The PDK used here is ASAP7 with modified .lib files: the timing, capacitance and power values were changed, while the .lef, .gds and wire RC files are unchanged. All results below are for the modified .lib, and differ from what the original PDK gives.

### src/rtl/stream_pkg.sv
// stream_pkg: shared defaults and helpers for the stream link blocks.
//   STREAM_DATA_W - default beat width
//   STREAM_CNT_W  - default width of the debug counters
//   fifo_ptr_w()  - pointer width for a power-of-two FIFO depth
package stream_pkg;

    localparam int STREAM_DATA_W = 32;
    localparam int STREAM_CNT_W  = 16;

    // log2 of the depth, never less than one bit so a pointer always exists.
    function automatic int fifo_ptr_w(input int depth);
        return (depth > 1) ? $clog2(depth) : 1;
    endfunction

endpackage

### src/rtl/sync_fifo.sv
// sync_fifo: single-clock first-word-fall-through FIFO.
// Ports:
//   clk, rst      - clock and synchronous active-high reset
//   push, wr_data - write request and data (ignored when full)
//   pop           - read request (ignored when empty)
//   rd_data       - head entry, valid whenever empty=0
//   full, empty   - occupancy flags derived from the registered count
module sync_fifo
    import stream_pkg::*;
#(
    parameter int DATA_W = STREAM_DATA_W,
    parameter int DEPTH  = 4
) (
    input  logic              clk,
    input  logic              rst,
    input  logic              push,
    input  logic [DATA_W-1:0] wr_data,
    input  logic              pop,
    output logic [DATA_W-1:0] rd_data,
    output logic              full,
    output logic              empty
);

    localparam int PTR_W = fifo_ptr_w(DEPTH);

    logic [DATA_W-1:0] mem_q [DEPTH];
    logic [PTR_W-1:0]  wr_ptr_q, wr_ptr_d;
    logic [PTR_W-1:0]  rd_ptr_q, rd_ptr_d;
    logic [PTR_W:0]    count_q,  count_d;

    logic do_push;
    logic do_pop;

    assign full    = (count_q == (PTR_W+1)'(DEPTH));
    assign empty   = (count_q == '0);
    assign do_push = push && !full;
    assign do_pop  = pop && !empty;

    // Head of the queue is presented combinationally (fall-through).
    assign rd_data = mem_q[rd_ptr_q];

    // Depth is a power of two, so pointers simply wrap on overflow.
    always_comb begin
        wr_ptr_d = wr_ptr_q;
        rd_ptr_d = rd_ptr_q;
        count_d  = count_q;
        if (do_push) begin
            wr_ptr_d = wr_ptr_q + PTR_W'(1);
        end
        if (do_pop) begin
            rd_ptr_d = rd_ptr_q + PTR_W'(1);
        end
        case ({do_push, do_pop})
            2'b10:   count_d = count_q + (PTR_W+1)'(1);
            2'b01:   count_d = count_q - (PTR_W+1)'(1);
            default: count_d = count_q;
        endcase
    end

    always_ff @(posedge clk) begin
        if (rst) begin
            wr_ptr_q <= '0;
            rd_ptr_q <= '0;
            count_q  <= '0;
        end else begin
            wr_ptr_q <= wr_ptr_d;
            rd_ptr_q <= rd_ptr_d;
            count_q  <= count_d;
        end
    end

    // Storage carries no reset; occupancy alone decides what is valid.
    always_ff @(posedge clk) begin
        if (do_push) begin
            mem_q[wr_ptr_q] <= wr_data;
        end
    end

endmodule

### src/rtl/stream_slave_fifo.sv
// stream_slave_fifo: receiving end of the valid/ready stream link.
// Buffers upstream beats in a small FIFO, re-presents them downstream, and
// checks that accepted beats form a +1 incrementing sequence.
// Ports:
//   clk, rst             - clock and synchronous active-high reset
//   s_data/s_valid/s_ready - upstream stream (s_ready is backpressure)
//   m_data/m_valid/m_ready - downstream stream, head of the FIFO
//   beat_cnt             - accepted upstream beats, wraps
//   seq_err_cnt          - detected sequence breaks, saturates
//   seq_err              - one-cycle pulse after accepting an out-of-order beat
module stream_slave_fifo
    import stream_pkg::*;
#(
    parameter int DATA_W = STREAM_DATA_W,
    parameter int DEPTH  = 4,
    parameter int CNT_W  = STREAM_CNT_W
) (
    input  logic              clk,
    input  logic              rst,
    input  logic [DATA_W-1:0] s_data,
    input  logic              s_valid,
    output logic              s_ready,
    output logic [DATA_W-1:0] m_data,
    output logic              m_valid,
    input  logic              m_ready,
    output logic [CNT_W-1:0]  beat_cnt,
    output logic [CNT_W-1:0]  seq_err_cnt,
    output logic              seq_err
);

    logic fifo_full;
    logic fifo_empty;
    logic push;
    logic pop;

    logic              seen_q,     seen_d;
    logic [DATA_W-1:0] expected_q, expected_d;
    logic [CNT_W-1:0]  beat_cnt_q, beat_cnt_d;
    logic [CNT_W-1:0]  err_cnt_q,  err_cnt_d;
    logic              seq_err_q,  seq_err_d;

    // Ready depends only on registered occupancy: no pass-through when full,
    // and nothing is accepted while reset is held.
    assign s_ready = !rst && !fifo_full;
    assign m_valid = !fifo_empty;
    assign push    = s_valid && s_ready;
    assign pop     = m_valid && m_ready;

    sync_fifo #(
        .DATA_W (DATA_W),
        .DEPTH  (DEPTH)
    ) u_fifo (
        .clk     (clk),
        .rst     (rst),
        .push    (push),
        .wr_data (s_data),
        .pop     (pop),
        .rd_data (m_data),
        .full    (fifo_full),
        .empty   (fifo_empty)
    );

    // Sequence checker. On a match expected+1 equals s_data+1, so the
    // next expected value is always the accepted data plus one; a mismatch
    // therefore resynchronises onto the new sequence automatically.
    always_comb begin
        seen_d     = seen_q;
        expected_d = expected_q;
        beat_cnt_d = beat_cnt_q;
        err_cnt_d  = err_cnt_q;
        seq_err_d  = 1'b0;
        if (push) begin
            beat_cnt_d = beat_cnt_q + CNT_W'(1);
            expected_d = s_data + DATA_W'(1);
            seen_d     = 1'b1;
            if (seen_q && (s_data != expected_q)) begin
                seq_err_d = 1'b1;
                if (err_cnt_q != '1) begin
                    err_cnt_d = err_cnt_q + CNT_W'(1);
                end
            end
        end
    end

    always_ff @(posedge clk) begin
        if (rst) begin
            seen_q     <= 1'b0;
            expected_q <= '0;
            beat_cnt_q <= '0;
            err_cnt_q  <= '0;
            seq_err_q  <= 1'b0;
        end else begin
            seen_q     <= seen_d;
            expected_q <= expected_d;
            beat_cnt_q <= beat_cnt_d;
            err_cnt_q  <= err_cnt_d;
            seq_err_q  <= seq_err_d;
        end
    end

    assign beat_cnt    = beat_cnt_q;
    assign seq_err_cnt = err_cnt_q;
    assign seq_err     = seq_err_q;

endmodule

### config.mk
export PLATFORM = asap7
export DESIGN_NAME = stream_slave_fifo
export DESIGN_NICKNAME = d
export VERILOG_FILES = /design/src/rtl/stream_pkg.sv /design/src/rtl/sync_fifo.sv /design/src/rtl/stream_slave_fifo.sv
export SDC_FILE = /design/constraint.sdc
export NUM_CORES = 1
export LEC_CHECK = 0
export BUFFER_PORTS_ARGS = -buffer_cell BUFx4_ASAP7_75t_R
export CORE_MARGIN = 1.2
export CORE_UTILIZATION = 44
export CORNER = WC
export DETAILED_ROUTE_END_ITERATION = 8
export GPL_TIMING_DRIVEN = 0
export PLACE_DENSITY = 0.75
export SYNTH_ARGS = -nofsm -noshare
export SYNTH_HDL_FRONTEND = slang
export SYNTH_SLANG_ARGS = --single-unit
export WC_NLDM_LIB_FILES = /design/modified/asap7sc7p5t_AO_RVT_SS_nldm_211120.lib /design/modified/asap7sc7p5t_INVBUF_RVT_SS_nldm_220122.lib /design/modified/asap7sc7p5t_OA_RVT_SS_nldm_211120.lib /design/modified/asap7sc7p5t_SIMPLE_RVT_SS_nldm_211120.lib /design/modified/asap7sc7p5t_SEQ_RVT_SS_nldm_220123.lib
### constraint.sdc
# times in ps, capacitances in fF
create_clock -name clk -period 894 [get_ports clk]
set_clock_uncertainty 10 [all_clocks]
set_input_delay 0 -clock clk [delete_from_list [all_inputs] [get_ports clk]]
set_output_delay 0 -clock clk [all_outputs]
set_load 1 [all_outputs]
### asap7_excerpts/config.mk
# Some lines of asap7/config.mk
# The design's config.mk overrides what is set with ?=.
export DONT_USE_CELLS          = *x1p*_ASAP7* *xp*_ASAP7*
export DONT_USE_CELLS          += SDF* ICG*
export PLACE_DENSITY ?= 0.60
export MIN_ROUTING_LAYER       ?= M2
export MIN_CLK_ROUTING_LAYER   ?= M4
export MAX_ROUTING_LAYER       ?= M7
### asap7_excerpts/tech.lef
# Some lines of asap7/lef/asap7_tech_1x_201209.lef
LAYER M2
  TYPE ROUTING ;
  DIRECTION HORIZONTAL ;
  WIDTH 0.018 ;
  PITCH 0.045 0.036 ;
END M2
LAYER M3
  TYPE ROUTING ;
  DIRECTION VERTICAL ;
  PITCH 0.036 ;
  WIDTH 0.018 ;
END M3
LAYER M4
  TYPE ROUTING ;
  DIRECTION HORIZONTAL ;
  PITCH 0.048 ;
  WIDTH 0.024 ;
END M4
LAYER M5
  TYPE ROUTING ;
  DIRECTION VERTICAL ;
  PITCH 0.048 ;
  WIDTH 0.024 ;
END M5
LAYER M6
  TYPE ROUTING ;
  DIRECTION HORIZONTAL ;
  PITCH 0.064 ;
  WIDTH 0.032 ;
END M6
LAYER M7
  TYPE ROUTING ;
  DIRECTION VERTICAL ;
  PITCH 0.064 ;
  WIDTH 0.032 ;
  TYPE ROUTING ;
  DIRECTION VERTICAL ;
END M7
# Some lines of asap7/lef/asap7sc7p5t_28_R_1x_220121a.lef
SITE asap7sc7p5t
  CLASS CORE ;
  SIZE 0.054 BY 0.270 ;
END asap7sc7p5t
### asap7_excerpts/setRC.tcl
# Some lines of asap7/setRC.tcl
# kohm/um and fF/um, for estimates until the routed wires are extracted.
set_layer_rc -layer M2 -resistance 4.62311E-02 -capacitance 1.84542E-01
set_layer_rc -layer M3 -resistance 3.63251E-02 -capacitance 1.53955E-01
set_layer_rc -layer M4 -resistance 2.03083E-02 -capacitance 1.89434E-01
set_layer_rc -layer M5 -resistance 1.93005E-02 -capacitance 1.71593E-01
set_layer_rc -layer M6 -resistance 1.18619E-02 -capacitance 1.76146E-01
set_layer_rc -layer M7 -resistance 1.25311E-02 -capacitance 1.47030E-01
set_wire_rc -signal -resistance 3.23151E-02 -capacitance 1.73323E-01
set_wire_rc -clock -resistance 5.13971E-02 -capacitance 1.44549E-01
### asap7_excerpts/modified/cells.lib
/* modified .lib: these are not the original PDK's values */
/* An excerpt, not the whole library; the values are the modified ones that the flow read. It holds,
   for a selection of cell families, the type with the most total area after synthesis of the first
   run. Some cells of the worst setup path after synthesis of the first run are included. Some of
   that path's arcs have their delay table, with only the index points near the path's slews and
   loads. Of an arc's conditions, only those that set its delay on the path are kept. Further tables
   are examples, with their first few index points only. Units and nominal conditions, the same in
   each file, are given once. Other cells, attributes and tables are omitted. */
/* /design/modified/asap7sc7p5t_AO_RVT_SS_nldm_211120.lib (modified) */
library (asap7sc7p5t_AO_RVT_SS_nldm_211120) {
  delay_model : table_lookup;
  capacitive_load_unit (1,ff);
  leakage_power_unit : "1pW";
  time_unit : "1ps";
  voltage_unit : "1V";
  nom_voltage : 0.63;
  lu_table_template (delay_template_7x7_x1) {
    variable_1 : input_net_transition;
    variable_2 : total_output_net_capacitance;
  }
  power_lut_template (power_template_7x7_x1) {
    variable_1 : input_transition_time;
    variable_2 : total_output_net_capacitance;
  }
  cell (AO211x2_ASAP7_75t_R) {
    area : 0.23328;
    pin (Y) {
      direction : output;
      function : "(A1 * A2) + (B) + (C)";
      timing () {
        related_pin : "A2";
        timing_sense : positive_unate;
        timing_type : combinational;
        cell_fall (delay_template_7x7_x1) {
          index_1 ("20, 40, 80");
          index_2 ("1.44, 2.88");
          values ( \
            "48.4744, 54.9323", \
            "53.0029, 59.5438", \
            "59.6143, 66.3204" \
          );
        }
      }
    }
    pin (A1) {
      direction : input;
      capacitance : 0.835109;
    }
    pin (A2) {
      direction : input;
      capacitance : 0.786038;
    }
    pin (B) {
      direction : input;
      capacitance : 0.760322;
    }
    pin (C) {
      direction : input;
      capacitance : 0.799652;
    }
  }
  cell (AO21x1_ASAP7_75t_R) {
    area : 0.08748;
    leakage_power () {
      value : 2169.98;
    }
    pin (Y) {
      direction : output;
      function : "(A1 * A2) + (B)";
      internal_power () {
        related_pin : "B";
        when : "(!A1 * !A2)";
        rise_power (power_template_7x7_x1) {
          index_1 ("5, 10");
          index_2 ("0.72, 1.44");
          values ( \
            "0.0487148, 0.0503128", \
            "0.0473037, 0.0489636" \
          );
        }
      }
    }
    pin (A1) {
      direction : input;
      capacitance : 0.509361;
    }
    pin (A2) {
      direction : input;
      capacitance : 0.522969;
    }
    pin (B) {
      direction : input;
      capacitance : 0.52385;
    }
  }
}
/* /design/modified/asap7sc7p5t_INVBUF_RVT_SS_nldm_220122.lib (modified) */
library (asap7sc7p5t_INVBUF_RVT_SS_nldm_211120) {
  lu_table_template (delay_template_7x7_x1) {
    variable_1 : input_net_transition;
    variable_2 : total_output_net_capacitance;
  }
  cell (BUFx2_ASAP7_75t_R) {
    area : 0.0729;
    leakage_power () {
      value : 3375.76;
    }
    pin (Y) {
      direction : output;
      function : "A";
      timing () {
        related_pin : "A";
        timing_sense : positive_unate;
        timing_type : combinational;
        cell_rise (delay_template_7x7_x1) {
          index_1 ("5, 10, 20");
          index_2 ("1.44, 2.88");
          values ( \
            "21.7223, 26.4373", \
            "23.4107, 28.1468", \
            "26.6083, 31.3017" \
          );
        }
      }
    }
    pin (A) {
      direction : input;
      capacitance : 0.54702;
    }
  }
  cell (INVx1_ASAP7_75t_R) {
    area : 0.04374;
    leakage_power () {
      value : 1173.88;
    }
    pin (Y) {
      direction : output;
      function : "!A";
      timing () {
        related_pin : "A";
        timing_sense : negative_unate;
        timing_type : combinational;
        cell_rise (delay_template_7x7_x1) {
          index_1 ("5, 10");
          index_2 ("0.72, 1.44, 2.88");
          values ( \
            "10.5322, 15.5007, 25.3114", \
            "12.4078, 17.4106, 27.2326" \
          );
        }
      }
    }
    pin (A) {
      direction : input;
      capacitance : 0.44565;
    }
  }
}
/* /design/modified/asap7sc7p5t_OA_RVT_SS_nldm_211120.lib (modified) */
library (asap7sc7p5t_OA_RVT_SS_nldm_211120) {
  lu_table_template (delay_template_7x7_x1) {
    variable_1 : input_net_transition;
    variable_2 : total_output_net_capacitance;
  }
  cell (OA211x2_ASAP7_75t_R) {
    area : 0.11664;
    leakage_power () {
      value : 2065.14;
    }
    pin (Y) {
      direction : output;
      function : "(A1 * B * C) + (A2 * B * C)";
      timing () {
        related_pin : "B";
        timing_sense : positive_unate;
        timing_type : combinational;
        when : "(A1 * !A2 * C)";
        cell_rise (delay_template_7x7_x1) {
          index_1 ("20, 40");
          index_2 ("1.44, 2.88");
          values ( \
            "51.9108, 59.7949", \
            "58.1827, 66.0425" \
          );
        }
      }
    }
    pin (A1) {
      direction : input;
      capacitance : 0.393691;
    }
    pin (A2) {
      direction : input;
      capacitance : 0.418821;
    }
    pin (B) {
      direction : input;
      capacitance : 0.3175;
    }
    pin (C) {
      direction : input;
      capacitance : 0.326386;
    }
  }
}
/* /design/modified/asap7sc7p5t_SIMPLE_RVT_SS_nldm_211120.lib (modified) */
library (asap7sc7p5t_SIMPLE_RVT_SS_nldm_211120) {
  lu_table_template (delay_template_7x7_x1) {
    variable_1 : input_net_transition;
    variable_2 : total_output_net_capacitance;
  }
  power_lut_template (power_template_7x7_x1) {
    variable_1 : input_transition_time;
    variable_2 : total_output_net_capacitance;
  }
  cell (AND2x2_ASAP7_75t_R) {
    area : 0.08748;
    pin (Y) {
      direction : output;
      function : "(A * B)";
      timing () {
        related_pin : "A";
        timing_sense : positive_unate;
        timing_type : combinational;
        cell_fall (delay_template_7x7_x1) {
          index_1 ("40, 80, 160");
          index_2 ("2.88, 5.76, 11.52");
          values ( \
            "47.9861, 56.1976, 71.0532", \
            "60.597, 68.9816, 83.8746", \
            "77.7289, 86.5715, 101.805" \
          );
        }
      }
    }
    pin (A) {
      direction : input;
      capacitance : 0.429596;
    }
    pin (B) {
      direction : input;
      capacitance : 0.470772;
    }
  }
  cell (AND3x1_ASAP7_75t_R) {
    area : 0.08748;
    leakage_power () {
      value : 2578.34;
    }
    pin (Y) {
      direction : output;
      function : "(A * B * C)";
    }
    pin (A) {
      direction : input;
      capacitance : 0.526721;
    }
    pin (B) {
      direction : input;
      capacitance : 0.490688;
    }
    pin (C) {
      direction : input;
      capacitance : 0.489929;
    }
  }
  cell (NAND2x1_ASAP7_75t_R) {
    area : 0.08748;
    leakage_power () {
      value : 1295.27;
    }
    pin (Y) {
      direction : output;
      function : "(!A) + (!B)";
      timing () {
        related_pin : "B";
        timing_sense : negative_unate;
        timing_type : combinational;
        cell_rise (delay_template_7x7_x1) {
          index_1 ("10, 20, 40");
          index_2 ("0.72, 1.44, 2.88");
          values ( \
            "20.6624, 27.9917, 41.9771", \
            "25.971, 33.0332, 47.163", \
            "34.1961, 43.4938, 58.0493" \
          );
        }
      }
    }
    pin (A) {
      direction : input;
      capacitance : 0.813911;
    }
    pin (B) {
      direction : input;
      capacitance : 0.813511;
    }
  }
  cell (NOR2x1_ASAP7_75t_R) {
    area : 0.08748;
    leakage_power () {
      value : 1379.58;
    }
    pin (Y) {
      direction : output;
      function : "(!A * !B)";
      timing () {
        related_pin : "A";
        timing_sense : negative_unate;
        timing_type : combinational;
        cell_rise (delay_template_7x7_x1) {
          index_1 ("5, 10, 20");
          index_2 ("0.72, 1.44");
          values ( \
            "16.7336, 22.3138", \
            "18.6922, 24.3137", \
            "22.0826, 27.7462" \
          );
        }
      }
      internal_power () {
        related_pin : "B";
        rise_power (power_template_7x7_x1) {
          index_1 ("5, 10");
          index_2 ("0.72, 1.44, 2.88");
          values ( \
            "0.119972, 0.121718, 0.122677", \
            "0.116756, 0.11885, 0.120602" \
          );
        }
      }
    }
    pin (A) {
      direction : input;
      capacitance : 0.68635;
    }
    pin (B) {
      direction : input;
      capacitance : 0.697627;
    }
  }
  cell (OR2x2_ASAP7_75t_R) {
    area : 0.08748;
    pin (Y) {
      direction : output;
      function : "(A) + (B)";
      timing () {
        related_pin : "B";
        timing_sense : positive_unate;
        timing_type : combinational;
        cell_fall (delay_template_7x7_x1) {
          index_1 ("20, 40, 80");
          index_2 ("1.44, 2.88");
          values ( \
            "33.7516, 38.3054", \
            "39.1815, 43.6993", \
            "47.7903, 52.5103" \
          );
        }
      }
    }
    pin (A) {
      direction : input;
      capacitance : 0.368967;
    }
    pin (B) {
      direction : input;
      capacitance : 0.37972;
    }
  }
  cell (OR3x1_ASAP7_75t_R) {
    area : 0.08748;
    leakage_power () {
      value : 2295.32;
    }
    pin (Y) {
      direction : output;
      function : "(A) + (B) + (C)";
    }
    pin (A) {
      direction : input;
      capacitance : 0.42836;
    }
    pin (B) {
      direction : input;
      capacitance : 0.398504;
    }
    pin (C) {
      direction : input;
      capacitance : 0.398911;
    }
  }
  cell (XNOR2x2_ASAP7_75t_R) {
    area : 0.16038;
    leakage_power () {
      value : 4034.35;
    }
    pin (Y) {
      direction : output;
      function : "(A * B) + (!A * !B)";
      timing () {
        related_pin : "A";
        timing_sense : positive_unate;
        timing_type : combinational;
        when : "B";
        cell_rise (delay_template_7x7_x1) {
          index_1 ("5, 10");
          index_2 ("1.44, 2.88, 5.76");
          values ( \
            "36.7375, 43.5174, 55.232", \
            "38.2622, 45.0445, 56.7601" \
          );
        }
      }
    }
    pin (A) {
      direction : input;
      capacitance : 0.793928;
    }
    pin (B) {
      direction : input;
      capacitance : 0.755736;
    }
  }
}
/* /design/modified/asap7sc7p5t_SEQ_RVT_SS_nldm_220123.lib (modified) */
library (asap7sc7p5t_SEQ_RVT_SS_nldm_220123) {
  lu_table_template (delay_template_7x7) {
    variable_1 : input_net_transition;
    variable_2 : total_output_net_capacitance;
  }
  power_lut_template (passive_power_template_7x1) {
    variable_1 : input_transition_time;
  }
  cell (DFFHQNx1_ASAP7_75t_R) {
    area : 0.2916;
    leakage_power () {
      value : 6107.59;
    }
    pin (QN) {
      direction : output;
      function : "IQN";
      timing () {
        related_pin : "CLK";
        timing_sense : non_unate;
        timing_type : rising_edge;
        cell_fall (delay_template_7x7) {
          index_1 ("5, 10, 20");
          index_2 ("2.88, 5.76");
          values ( \
            "99.3623, 120.306", \
            "101.366, 122.316", \
            "105.336, 126.294" \
          );
        }
      }
    }
    pin (CLK) {
      direction : input;
      capacitance : 0.37071;
      internal_power () {
        when : "(!D * !QN)";
        fall_power (passive_power_template_7x1) {
          index_1 ("5, 10, 20");
          values ( \
            "0.43325, 0.431231, 0.427298" \
          );
        }
      }
    }
    pin (D) {
      direction : input;
      capacitance : 0.435523;
    }
    ff (IQN,IQNN) {
      clocked_on : "CLK";
      next_state : "!D";
    }
  }
}
The following results are with the modified .lib, not the original.
The excerpt's cells in the synthesized netlist of the first run
instances and area
  library cell                   count  area of all instances (um^2)
  DFFHQNx1                       203    59.195
  AO21x1                         207    18.108
  NOR2x1                         169    14.784
  XNOR2x2                        49     7.859
  BUFx2                          73     5.322
  INVx1                          110    4.811
  NAND2x1                        55     4.811
  OA211x2                        38     4.432
  AND3x1                         45     3.937
  OR3x1                          40     3.499
  AND2x2                         20     1.750
  OR2x2                          7      0.612
  AO211x2                        1      0.233
  types not in the excerpt (22)  123    16.023
  total                          1140   145.377

Worst setup path after synthesis of the first run, arc by arc
No wires, ideal clock.

start of the path
  path kind = register to register
  launch clock arrival = 0.0 ps

arc by arc
  library cell  timing arc  edge in and out  slew at the input (ps)  output load (fF)  cell delay (ps)
  DFFHQNx1      CLK->QN     rise->fall       0.0                     3.89              104.7
  AND2x2        A->Y        fall->fall       70.7                    3.31              58.9
  AO211x2       A2->Y       fall->fall       26.5                    0.88              47.4
  BUFx2         A->Y        fall->fall       17.3                    5.73              39.5
  OR5x1         E->Y        fall->fall       31.5                    1.67              73.4
  OR2x2         B->Y        fall->fall       32.1                    1.30              36.6
  NAND2x1       B->Y        fall->rise       15.3                    0.32              19.4
  OA211x2       B->Y        rise->rise       35.9                    0.55              52.0
  BUFx2         A->Y        rise->rise       19.9                    0.44              23.3

at the end point
  arrival time = 455.4 ps
  data required time = 854.2 ps
  slack = 398.8 ps

The following results are with the modified .lib, not the original.
==> flow_results.xml, run 1 <==
<?xml version="1.0" encoding="UTF-8"?>
<metrics>
  <group name="clock_network">
    <metric name="h-tree-depth" unit="">1</metric>
    <metric name="max-clock-path-buffers" unit="">3</metric>
    <metric name="clk_root_buffer_cell" unit="">BUFx4</metric>
    <metric name="cts-buffers-inserted" unit="">24</metric>
    <metric name="numClockSinks" unit="">203</metric>
    <metric name="path_clk_slew" unit="ps">21</metric>
    <metric name="clock_tree_from_tritoncts" unit="">done</metric>
    <metric name="insertion_delay" unit="ps">124</metric>
  </group>
  <group name="final_layout">
    <metric name="area_used_by_multi_input_combinational_logic" unit="um^2">74.6</metric>
    <metric name="drive_gt1_frac" unit="">0.358</metric>
    <metric name="most-common-layout-cells" unit="">237 x BUFx2, 207 x AO21x1, 203 x DFFHQNx1</metric>
    <metric name="area.sequential" unit="um^2">59.2</metric>
    <metric name="fill_cells" unit="">1541</metric>
    <metric name="design.final.nets" unit="">1459</metric>
    <metric name="layout.cells.most_common" unit="">BUFx2</metric>
    <metric name="area_growth" unit="%">21.5</metric>
    <metric name="antenna-diode-count" unit="">0</metric>
  </group>
  <group name="pwr">
    <metric name="power.density_cell_area" unit="nW/um^2">3420</metric>
    <metric name="maximum_vdd_drop" unit="mV">0.950</metric>
    <metric name="leakagePower" unit="nW">3600</metric>
  </group>
  <group name="setup_path">
    <metric name="crit_arrival" unit="ps">730</metric>
    <metric name="worst_setup_end_kind" unit="">register</metric>
    <metric name="critPathMostFrequentCell" unit="">BUFx2</metric>
    <metric name="worst_path_largest_cell_delay" unit="ps">123</metric>
    <metric name="worstSetupPathType" unit="">reg2reg</metric>
    <metric name="cp_cell_sequence" unit="">AND2x2 -&gt; AOI211x1 -&gt; AND3x1 -&gt; BUFx2 -&gt; BUFx2 -&gt; NOR2x1 -&gt; AO21x1 -&gt; BUFx2</metric>
    <metric name="crit_path_top_delay_cell" unit="">AOI211x1</metric>
    <metric name="critPathLaunchType" unit="">register</metric>
    <metric name="timing.critical_path.required" unit="ps">1002</metric>
    <metric name="crit_fanout" unit="">10</metric>
  </group>
  <group name="timing">
    <metric name="maxSlewViolCount" unit="">0</metric>
    <metric name="timing.final.hold_violations" unit="">0</metric>
    <metric name="final.setup.worst_slack" unit="ps">272</metric>
    <metric name="fin_setup_tns" unit="ps">0</metric>
    <metric name="fmax" unit="MHz">1610</metric>
    <metric name="min_clock_period_post_route" unit="ps">622</metric>
    <metric name="slew-limit-headroom" unit="">0.222</metric>
    <metric name="setup_viol_count_final" unit="">0</metric>
    <metric name="final.period_utilization" unit="">0.696</metric>
    <metric name="max_slew.worst_pin.slew" unit="ps">249</metric>
    <metric name="rsz_0062_raised_after_global_routing" unit="">false</metric>
  </group>
  <group name="placed_design">
    <metric name="dp.final_hpwl" unit="mm">2.19</metric>
    <metric name="numPortBuffers" unit="">93</metric>
    <metric name="pre_cts_ws" unit="ps">315</metric>
    <metric name="finalWeightedCongestion" unit="">0.558</metric>
  </group>
  <group name="detailed_routing">
    <metric name="route.m4.wl" unit="um">336</metric>
    <metric name="wl" unit="mm">3.37</metric>
    <metric name="postRouteAntennaNets" unit="">0</metric>
    <metric name="detailedRoute.firstPassIterationCount" unit="">4</metric>
    <metric name="dr.first_iter.drc_count" unit="">264</metric>
    <metric name="drcViolationCount" unit="">0</metric>
    <metric name="wl_m3" unit="mm">1.62</metric>
    <metric name="vias_post_dr" unit="">10800</metric>
    <metric name="average_detailed_routed_wire_length_per_instance" unit="um">2.14</metric>
    <metric name="via_cell_ratio" unit="">6.89</metric>
    <metric name="m2_length" unit="mm">1.28</metric>
  </group>
  <group name="grt">
    <metric name="global_route_wire_length_before_repair" unit="mm">5.22</metric>
    <metric name="global_route.overflow_total" unit="">0</metric>
    <metric name="grt_start_max_net_pins" unit="">14</metric>
    <metric name="grt_pass1_vias" unit="">10100</metric>
    <metric name="grt.total_usage" unit="">0.0935</metric>
  </group>
  <group name="floorplanning">
    <metric name="fp.dieArea" unit="um^2">423</metric>
    <metric name="placementRows" unit="">66</metric>
    <metric name="floorplan.die.height" unit="um">20.6</metric>
    <metric name="placeableCoreArea" unit="um^2">322</metric>
    <metric name="initial_core_util" unit="">0.451</metric>
    <metric name="die_w" unit="um">20.6</metric>
    <metric name="pin_count" unit="">103</metric>
  </group>
  <group name="synthesis">
    <metric name="yosys_warnings" unit="">1</metric>
    <metric name="yosys_register_bits" unit="">203</metric>
    <metric name="synth_top_cells_by_area" unit="">DFFHQNx1 41%, AO21x1 12%, NOR2x1 10%</metric>
    <metric name="portion_of_synthesized_cell_area_occupied_by_the_leading_cell_type" unit="">0.407</metric>
    <metric name="synth_area_leader_cell" unit="">DFFHQNx1</metric>
    <metric name="mappedNetlistNets" unit="">1176</metric>
    <metric name="synth.avg_cell_area" unit="um^2">0.128</metric>
    <metric name="syn-cell-area" unit="um^2">145</metric>
    <metric name="syn_inst" unit="">1140</metric>
    <metric name="synth-seq-area-share" unit="">0.407</metric>
    <metric name="synth_cell_type_count" unit="">35</metric>
  </group>
  <group name="job">
    <metric name="maxCapViolations" unit="">0</metric>
  </group>
  <group name="worst_hold_path">
    <metric name="worst_hold_path_type" unit="">in2reg</metric>
  </group>
  <group name="outcome">
    <metric name="run_status" unit="">finished clean</metric>
  </group>
</metrics>
-- cell families after synthesis --
| kind of cell | synth area share |
|---|---|
| simple gates | 0.237 |
| buf+inv | 0.0797 |
| xor+xnor | 0.0800 |
| compound gates | 0.196 |
| flops | 0.407 |
-- cells in the mapped netlist, drive strengths merged --
library cell	number
AO21	207
DFFHQN	203
NOR2	169
INV	110
BUF	86
XNOR2	66
NAND2	56
AND3	45
OR3	40
OA211	38
OAI21	33
AND2	20
AND4	13
OR4	11
AND5	9
OR2	7
OR5	5
XOR2	5
AOI21	4
AO31	3
OA21	3
NAND3	2
AO211	1
AO32	1
AOI211	1
AOI22	1
NOR3	1
-- path summary, 6_finish.rpt --
| check | endpoint | cells past startpoint | slack, ps | from |
|---|---|---|---|---|
| setup / recovery | u_fifo.mem_q[0][17] | 8 | 272 | u_fifo.count_q[0] |
| hold / removal | seq_err_cnt[7] | 6 | 5 | rst |
| setup reg to reg | u_fifo.mem_q[0][17] | 8 | 272 | u_fifo.count_q[0] |
| hold reg to reg | seq_err_cnt[7] | 1 | 88 | seq_err_cnt[7] |
-- stage by stage --
step,utilization,instances,instance area (um^2),power (mW),hold WS (ps)
3_3_place_gp,0.492,1365,159,0.457,35.7
2_1_floorplan,-,1140,145,0.417,4.58
3_5_place_dp,0.492,1365,159,0.459,36.0
4_1_cts,0.547,1569,176,0.604,0.265
5_1_grt,0.548,1572,177,0.625,0.810
6_report,0.548,1572,177,0.604,5.28
-- layout make-up --
| cell class | count | share of cell area |
|---|---|---|
| well taps | 132 | 0.0218 |
| clock buffers | 35 | 0.0296 |
| inverters | 110 | 0.0273 |
| repair buffers | 257 | 0.121 |
| multi-input cells | 741 | 0.422 |
| clock inverters | 8 | 0.00372 |
| flip-flops and latches | 203 | 0.335 |
| plain buffers | 86 | 0.0384 |
-- metal layers --
metal / global-route usage / vias up / part of all wire
M4: 0.0233 / 106 / 0.10
M6: 0 / 0 / 0
M3: 0.193 / 621 / 0.48
M5: 0.0242 / 0 / 0.039
M2: 0.213 / 5808 / 0.38
M7: 0 / - / 0
M1: - / 4294 / -
-- worst max-delay path: cells and delay by family, from the launching register on --
family,cells,cell delay (ps)
AO/OA/AOI/OAI,2,169
AND/OR/NAND/NOR,3,163
buffers and inverters,3,148
flip-flops,1,118
-- report_power, final --
group          switching, mW  internal, mW  leakage [nW]  total [mW]
sequential            0.0276         0.275          1170       0.304
clock                 0.0715        0.0629           187       0.135
combinational         0.0752        0.0884          2240       0.166
total                  0.174         0.426          3600       0.604
-- registers in the layout, summed over array words and instances (netlist names), named ones only --
| name | count |
|---|---|
| u_fifo.mem_q | 128 |
| expected_q | 32 |
| beat_cnt | 16 |
| seq_err_cnt | 16 |
| u_fifo.count_q | 3 |
| u_fifo.rd_ptr_q | 2 |
| u_fifo.wr_ptr_q | 2 |
| seen_q | 1 |
| seq_err | 1 |
-- what timing repair did --
item	in CTS	in global routing
hold endpoints to repair	169	6
resized for setup	0	0
hold buffers	161	3
setup buffers	0	0
(Power assumes the default switching activity.)
==> run 2, diff against run 1 <==
--- a/config.mk
+++ b/config.mk
@@ -5,13 +5,14 @@
 export SDC_FILE = /design/constraint.sdc
 export NUM_CORES = 1
 export LEC_CHECK = 0
+export ABC_AREA = 1
 export BUFFER_PORTS_ARGS = -buffer_cell BUFx4_ASAP7_75t_R
 export CORE_MARGIN = 1.2
 export CORE_UTILIZATION = 44
 export CORNER = WC
 export DETAILED_ROUTE_END_ITERATION = 8
 export GPL_TIMING_DRIVEN = 0
-export PLACE_DENSITY = 0.75
+export PLACE_DENSITY = 0.77
 export SYNTH_ARGS = -nofsm -noshare
 export SYNTH_HDL_FRONTEND = slang
 export SYNTH_SLANG_ARGS = --single-unit
==> constraint.sdc (replaced) <==
# times in ps, capacitances in fF
create_clock -name clk -period 500 [get_ports clk]
set_clock_uncertainty 10 [all_clocks]
set_input_delay 0 -clock clk [delete_from_list [all_inputs] [get_ports clk]]
set_output_delay 0 -clock clk [all_outputs]
set_load 1 [all_outputs]
The following results are with the modified .lib, not the original.
==> run 2 against run 1 <==
Against the previous run:
- critical path depth is 2 higher
- wire length is 0.39% lower
- global-route usage is 0.12 points lower
- combinational power is 120% higher
- cell area is 4.3% higher
- highest routed layer unchanged
- core utilization is 0.65 points higher
- worst hold slack better by 1.6 ps
- sequential share of layout area is 1.4 points lower
- final cell count is 3.9% higher
- register-to-register slack worse by 260 ps
- clock-buffer cell count stayed put
- setup slack worse by 260 ps
==> flow_results.xml, run 2 <==
<?xml version="1.0" encoding="UTF-8"?>
<metrics>
  <group name="outcome">
    <metric name="run_status" unit="">finished clean</metric>
  </group>
  <group name="detailed_routing">
    <metric name="average_detailed_routed_wire_length_per_instance" unit="um">2.05</metric>
    <metric name="route.m4.wl" unit="um">377</metric>
    <metric name="vias_post_dr" unit="">11200</metric>
    <metric name="wl_m3" unit="mm">1.60</metric>
    <metric name="wl" unit="mm">3.36</metric>
    <metric name="dr.first_iter.drc_count" unit="">145</metric>
    <metric name="m2_length" unit="mm">1.28</metric>
    <metric name="drcViolationCount" unit="">0</metric>
    <metric name="detailedRoute.firstPassIterationCount" unit="">3</metric>
    <metric name="postRouteAntennaNets" unit="">0</metric>
    <metric name="via_cell_ratio" unit="">6.88</metric>
  </group>
  <group name="synthesis">
    <metric name="synth-seq-area-share" unit="">0.397</metric>
    <metric name="synth_async_sr_flop_share" unit="">0</metric>
    <metric name="synth_cell_type_count" unit="">34</metric>
    <metric name="synth_most_common_cell" unit="">AO21x1</metric>
    <metric name="synth_area_leader_cell" unit="">DFFHQNx1</metric>
    <metric name="synth.avg_cell_area" unit="um^2">0.126</metric>
    <metric name="synth_top_cells_by_area" unit="">DFFHQNx1 40%, AO21x1 16%, NOR2x1 11%</metric>
    <metric name="yosys_register_bits" unit="">203</metric>
    <metric name="yosys_warnings" unit="">1</metric>
    <metric name="synth_top_flop_cell" unit="">DFFHQNx1</metric>
    <metric name="portion_of_synthesized_cell_area_occupied_by_the_leading_cell_type" unit="">0.397</metric>
    <metric name="mappedNetlistNets" unit="">1217</metric>
    <metric name="syn_inst" unit="">1181</metric>
    <metric name="netlist_top_cells_count" unit="">267 x AO21x1, 203 x DFFHQNx1, 192 x NOR2x1, 94 x INVx1, 61 x NAND2x1</metric>
    <metric name="syn-cell-area" unit="um^2">149</metric>
  </group>
  <group name="pwr">
    <metric name="power.density_cell_area" unit="nW/um^2">6410</metric>
    <metric name="leakagePower" unit="nW">3820</metric>
    <metric name="maximum_vdd_drop" unit="mV">2.00</metric>
  </group>
  <group name="timing">
    <metric name="fmax" unit="MHz">2050</metric>
    <metric name="rsz_0062_raised_after_global_routing" unit="">true</metric>
    <metric name="max_slew.worst_pin.slew" unit="ps">127</metric>
    <metric name="maxSlewViolCount" unit="">0</metric>
    <metric name="min_clock_period_post_route" unit="ps">489</metric>
    <metric name="setup_viol_count_final" unit="">0</metric>
    <metric name="slew-limit-headroom" unit="">0.603</metric>
    <metric name="final.period_utilization" unit="">0.977</metric>
    <metric name="whs" unit="ps">6.86</metric>
    <metric name="final.setup.worst_slack" unit="ps">11.3</metric>
    <metric name="timing.final.hold_violations" unit="">0</metric>
  </group>
  <group name="final_layout">
    <metric name="fill_cells" unit="">1710</metric>
    <metric name="antenna-diode-count" unit="">0</metric>
    <metric name="finish.instance_area" unit="um^2">184</metric>
    <metric name="drive_gt1_frac" unit="">0.357</metric>
    <metric name="registers.top_by_ff_count" unit="">u_fifo.mem_q</metric>
    <metric name="design.final.nets" unit="">1518</metric>
    <metric name="layout.cells.most_common" unit="">AO21x1</metric>
    <metric name="number_of_flip_flops_in_the_largest_register" unit="">128</metric>
    <metric name="area_growth" unit="%">23.5</metric>
    <metric name="area.sequential" unit="um^2">59.2</metric>
    <metric name="most-common-layout-cells" unit="">267 x AO21x1, 203 x DFFHQNx1, 201 x BUFx2</metric>
    <metric name="area_used_by_multi_input_combinational_logic" unit="um^2">79.8</metric>
    <metric name="reg.largest.list" unit="">u_fifo.mem_q x128, expected_q x32</metric>
  </group>
  <group name="clock_network">
    <metric name="clock_tree_from_tritoncts" unit="">done</metric>
    <metric name="insertion_delay" unit="ps">126</metric>
    <metric name="path_clk_slew" unit="ps">22</metric>
    <metric name="clk_root_buffer_cell" unit="">BUFx4</metric>
    <metric name="numClockSinks" unit="">203</metric>
    <metric name="max-clock-path-buffers" unit="">3</metric>
    <metric name="cts-buffers-inserted" unit="">23</metric>
    <metric name="h-tree-depth" unit="">1</metric>
  </group>
  <group name="floorplanning">
    <metric name="initial_core_util" unit="">0.449</metric>
    <metric name="placementRows" unit="">67</metric>
    <metric name="pin_count" unit="">103</metric>
    <metric name="die_w" unit="um">20.8</metric>
    <metric name="fp.dieArea" unit="um^2">433</metric>
    <metric name="floorplan.die.height" unit="um">20.8</metric>
    <metric name="placeableCoreArea" unit="um^2">332</metric>
  </group>
  <group name="placed_design">
    <metric name="numPortBuffers" unit="">98</metric>
    <metric name="placement.cell_area" unit="um^2">164</metric>
    <metric name="finalWeightedCongestion" unit="">0.553</metric>
    <metric name="pre_cts_ws" unit="ps">-62.5</metric>
    <metric name="dp.final_hpwl" unit="mm">2.23</metric>
  </group>
  <group name="worst_hold_path">
    <metric name="worst_hold_path_type" unit="">in2reg</metric>
  </group>
  <group name="grt">
    <metric name="grt_start_max_net_pins" unit="">14</metric>
    <metric name="global_route_wire_length_before_repair" unit="mm">5.23</metric>
    <metric name="grt_pass1_vias" unit="">10500</metric>
    <metric name="global_route.overflow_total" unit="">0</metric>
    <metric name="grt.total_usage" unit="">0.0924</metric>
  </group>
  <group name="setup_path">
    <metric name="worstSetupPathType" unit="">reg2reg</metric>
    <metric name="critPathLaunchType" unit="">register</metric>
    <metric name="worst_setup_end_kind" unit="">register</metric>
    <metric name="timing.critical_path.required" unit="ps">589</metric>
    <metric name="crit_fanout" unit="">6</metric>
    <metric name="crit_arrival" unit="ps">578</metric>
    <metric name="r2r.worst_path.cells" unit="">10</metric>
    <metric name="r2r_start" unit="">u_fifo.count_q[1]</metric>
    <metric name="critical_path.startpoint" unit="">u_fifo.count_q[1]</metric>
    <metric name="critical_path.reg2reg.endpoint" unit="">beat_cnt[13]</metric>
    <metric name="crit_end" unit="">beat_cnt[13]</metric>
    <metric name="reg2reg_slack" unit="ps">11</metric>
  </group>
  <group name="job">
    <metric name="maxCapViolations" unit="">0</metric>
  </group>
</metrics>
==> run 2: changes by cell type in the layout (fill, tap and decap cells not counted), sizes merged, moves of 20 or more <==
cell	before	now
AO21	207	276
AOI21	4	33
NOR2	169	196
OA211	38	3
XNOR2	66	36
XOR2	5	25
==> run 2: area by class of cell <==
class,count,share of cell area
multi-input cells,802,0.433
flip-flops and latches,203,0.322
repair buffers,276,0.126
plain buffers,77,0.0421
clock buffers,35,0.0272
inverters,99,0.0246
well taps,134,0.0212
clock inverters,7,0.00412
==> run 2: timing repair <==
item	in CTS	in global routing
cloned	0	2
endpoints found under the hold margin	199	0
hold buffers	144	0
resized for setup	15	35
pin swaps	6	21
setup buffers	14	18
setup endpoints to repair	199	186
==> run 2: per-layer routing <==
metal	vias to the layer above	share of wire	global-route usage
M7	-	0	0
M6	0	0	0
M5	0	0.031	0.0183
M4	89	0.11	0.0196
M3	671	0.48	0.189
M2	5996	0.38	0.220
M1	4483	-	-
==> run 2: cell families (layout without fill, tap and decap cells) <==
logic type	Yosys count	in the layout	share of synthesized area
flops	203	203	0.397
buf+inv	176	494	0.0722
compound gates	376	376	0.243
simple gates	365	365	0.222
xor+xnor	61	61	0.0657
==> run 2: metrics by stage <==
stage	utilization	instances	total power [mW]	TNS, ps
floorplan	-	1181	0.841	-99.3
global placement	0.494	1413	0.931	-7405
detailed placement	0.494	1413	0.935	-8004
CTS	0.547	1613	1.18	0
global route	0.554	1633	1.22	-34.0
finish	0.554	1633	1.18	0
==> run 2: worst min-delay path by stage <==
stage / cells after the start / startpoint / slack, ps / endpoint
after floorplan: 2 / s_data[28] / -4 / expected_q[28]
after global placement: 2 / s_data[0] / 27 / expected_q[0]
after detailed placement: 2 / s_data[0] / 28 / expected_q[0]
after CTS: 5 / s_data[24] / 0.4 / u_fifo.mem_q[2][24]
after global routing: 5 / s_data[24] / 0.4 / u_fifo.mem_q[2][24]
final: 5 / s_data[24] / 7 / u_fifo.mem_q[2][24]
==> run 2: power by group <==
group / internal (mW) / switching (mW)
clock network: 0.107 / 0.124
registers: 0.526 / 0.0559
logic: 0.185 / 0.178
==> run 2: critical path: stages (launching register included) <==
cell      delay (ps)
DFFHQNx1         101
NAND2x2           47
OA21x2            51
BUFx6f            24
NAND2x2           30
BUFx6f            33
OR3x1             39
OR3x2             59
NOR2x2            25
NOR2x1            23
NOR2x1            19
==> run 3, diff against run 2 <==
--- a/config.mk
+++ b/config.mk
@@ -12,7 +12,7 @@
 export CORNER = WC
 export DETAILED_ROUTE_END_ITERATION = 8
 export GPL_TIMING_DRIVEN = 0
-export PLACE_DENSITY = 0.77
+export PLACE_DENSITY = 0.75
 export SYNTH_ARGS = -nofsm -noshare
 export SYNTH_HDL_FRONTEND = slang
 export SYNTH_SLANG_ARGS = --single-unit
==> constraint.sdc (replaced) <==
# times in ps, capacitances in fF
create_clock -name clk -period 510 [get_ports clk]
set_clock_uncertainty 10 [all_clocks]
set_input_delay 0 -clock clk [delete_from_list [all_inputs] [get_ports clk]]
set_output_delay 0 -clock clk [all_outputs]
set_load 1 [all_outputs]
The following results are with the modified .lib, not the original.
==> run 3 against run 2 <==
Against the previous run:
- die area stayed put
- combinational power is 3% lower
- cell area is 2.1% lower
- first-iteration DRC count is 27% higher
- clock-buffer cell count is 6 lower
- critical endpoint is now seq_err_cnt[13]
- largest cell class unchanged
- largest power group unchanged
==> flow_results.xml, run 3 (synthesized netlist as in run 2, its figures left out) <==
<?xml version="1.0" encoding="UTF-8"?>
<metrics>
  <group name="final_layout">
    <metric name="most-common-layout-cells" unit="">267 x AO21x1, 203 x DFFHQNx1, 192 x NOR2x1</metric>
    <metric name="final-instance-count-excl-fill" unit="">1604</metric>
    <metric name="area_used_by_multi_input_combinational_logic" unit="um^2">79.3</metric>
    <metric name="drive_gt1_frac" unit="">0.333</metric>
    <metric name="reg.largest.list" unit="">u_fifo.mem_q x128, expected_q x32</metric>
    <metric name="antenna-diode-count" unit="">0</metric>
    <metric name="area_growth" unit="%">21.0</metric>
    <metric name="area.sequential" unit="um^2">59.2</metric>
    <metric name="design.final.nets" unit="">1494</metric>
    <metric name="number_of_flip_flops_in_the_largest_register" unit="">128</metric>
    <metric name="fill_cells" unit="">1738</metric>
    <metric name="layout.cells.most_common" unit="">AO21x1</metric>
    <metric name="registers.top_by_ff_count" unit="">u_fifo.mem_q</metric>
  </group>
  <group name="detailed_routing">
    <metric name="postRouteAntennaNets" unit="">0</metric>
    <metric name="dr.first_iter.drc_count" unit="">184</metric>
    <metric name="drcViolationCount" unit="">0</metric>
    <metric name="via_cell_ratio" unit="">7.00</metric>
    <metric name="vias_post_dr" unit="">11200</metric>
    <metric name="detailedRoute.firstPassIterationCount" unit="">4</metric>
    <metric name="average_detailed_routed_wire_length_per_instance" unit="um">2.10</metric>
    <metric name="wl" unit="mm">3.38</metric>
  </group>
  <group name="placed_design">
    <metric name="numPortBuffers" unit="">98</metric>
    <metric name="dp.final_hpwl" unit="mm">2.21</metric>
    <metric name="finalWeightedCongestion" unit="">0.549</metric>
    <metric name="numPlacedInstances" unit="">1413</metric>
  </group>
  <group name="timing">
    <metric name="max_slew.worst_pin.slew" unit="ps">124</metric>
    <metric name="fmax" unit="MHz">2010</metric>
    <metric name="fin_setup_tns" unit="ps">0</metric>
    <metric name="timing.final.hold_violations" unit="">0</metric>
    <metric name="maxSlewViolCount" unit="">0</metric>
    <metric name="final.period_utilization" unit="">0.975</metric>
    <metric name="setup_viol_count_final" unit="">0</metric>
    <metric name="rsz_0062_raised_after_global_routing" unit="">true</metric>
    <metric name="whs" unit="ps">2.98</metric>
    <metric name="min_clock_period_post_route" unit="ps">497</metric>
    <metric name="slew-limit-headroom" unit="">0.614</metric>
  </group>
  <group name="clock_network">
    <metric name="clk_root_buffer_cell" unit="">BUFx4</metric>
    <metric name="insertion_delay" unit="ps">120</metric>
    <metric name="max-clock-path-buffers" unit="">3</metric>
    <metric name="path_clk_slew" unit="ps">20</metric>
    <metric name="cts-buffers-inserted" unit="">23</metric>
    <metric name="clock_tree_from_tritoncts" unit="">done</metric>
    <metric name="numClockSinks" unit="">203</metric>
    <metric name="h-tree-depth" unit="">1</metric>
  </group>
  <group name="pwr">
    <metric name="maximum_vdd_drop" unit="mV">1.97</metric>
    <metric name="leakagePower" unit="nW">3690</metric>
    <metric name="power.density_cell_area" unit="nW/um^2">6280</metric>
  </group>
  <group name="setup_path">
    <metric name="worstSetupPathType" unit="">reg2reg</metric>
    <metric name="critPathLaunchType" unit="">register</metric>
    <metric name="timing.critical_path.required" unit="ps">594</metric>
    <metric name="crit_fanout" unit="">10</metric>
    <metric name="worst_setup_end_kind" unit="">register</metric>
    <metric name="crit_arrival" unit="ps">581</metric>
  </group>
  <group name="grt">
    <metric name="global_route_wire_length_before_repair" unit="mm">5.25</metric>
    <metric name="grt_pass1_vias" unit="">10500</metric>
    <metric name="grt_start_max_net_pins" unit="">13</metric>
    <metric name="global_route.overflow_total" unit="">0</metric>
    <metric name="grt.total_usage" unit="">0.0927</metric>
  </group>
  <group name="floorplanning">
    <metric name="pin_count" unit="">103</metric>
    <metric name="placementRows" unit="">67</metric>
    <metric name="fp.dieArea" unit="um^2">433</metric>
    <metric name="floorplan.die.height" unit="um">20.8</metric>
    <metric name="placeableCoreArea" unit="um^2">332</metric>
    <metric name="die_w" unit="um">20.8</metric>
    <metric name="initial_core_util" unit="">0.449</metric>
  </group>
  <group name="worst_hold_path">
    <metric name="worst_hold_path_type" unit="">in2reg</metric>
  </group>
  <group name="job">
    <metric name="maxCapViolations" unit="">0</metric>
  </group>
  <group name="outcome">
    <metric name="run_status" unit="">finished clean</metric>
  </group>
</metrics>
## run 3: changes by cell type in the layout (fill, tap and decap cells not counted), sizes merged
| cell | previous run | this run |
|---|---|---|
| BUF | 388 | 358 |
| CKINVDC | 1 | 0 |
| INV | 105 | 107 |
## run 3: final cells by class
cell class | count | area share
Multi-Input combinational cell | 802 | 0.440
Tap cell | 134 | 0.0217
Clock inverter | 8 | 0.00218
Timing Repair Buffer | 252 | 0.118
Sequential cell | 203 | 0.328
Buffer | 77 | 0.0399
Inverter | 99 | 0.0250
Clock buffer | 29 | 0.0250
## run 3: power by group
| part | internal (mW) | switching (mW) | total, mW |
|---|---|---|---|
| sequential | 0.516 | 0.0529 | 0.570 |
| clock | 0.0950 | 0.114 | 0.209 |
| combinational | 0.177 | 0.174 | 0.353 |
| total | 0.788 | 0.341 | 1.13 |
## run 3: path summary, 6_finish.rpt
check / startpoint / to / slack (ps) / cells past startpoint
worst max-delay path: expected_q[19] / seq_err_cnt[13] / 13 / 10
worst min-delay path: s_data[7] / u_fifo.mem_q[2][7] / 3 / 5
worst max register to register: expected_q[19] / seq_err_cnt[13] / 13 / 10
worst min register to register: expected_q[23] / expected_q[23] / 82 / 1
## run 3: routing by layer
layer / up-vias / part of all wire / global-route usage / routed length [um]
M7: - / 0 / 0 / 0
M6: 0 / 0.0021 / 0 / 7
M5: 2 / 0.027 / 0.0173 / 90
M4: 97 / 0.11 / 0.0198 / 380
M3: 697 / 0.47 / 0.187 / 1590
M2: 6009 / 0.39 / 0.225 / 1310
M1: 4431 / - / - / -
## run 3: worst max-delay path, stage by stage (launching register included)
cell and delay (ps):
DFFHQNx1 94, XNOR2x2 70, NOR2x1 23, NAND2x1 29, NOR2x1 38, NAND2x1 32, OAI21x1 49, NOR2x2 37
BUFx6f 37, AND2x4 32, NOR2x2 16
## run 3: what timing repair did
action / 4_1_cts / 5_1_grt
resized for setup: 15 / 33
pin swaps: 4 / 7
gates cloned: 0 / 2
setup buffers: 12 / 8
endpoints found under the hold margin: 197 / 5
endpoints found under the setup margin: 197 / 156
hold buffers: 129 / 3
## run 3: through the flow
step                setup WS (ps)  instance area, um^2  total power, mW   util
floorplan                   -3.58                  149            0.820      -
global placement            -63.8                  163            0.909  0.491
detailed placement          -69.9                  163            0.912  0.491
CTS                          1.15                  179             1.13  0.538
global route                -1.70                  180             1.18  0.543
finish                       12.7                  180             1.13  0.543
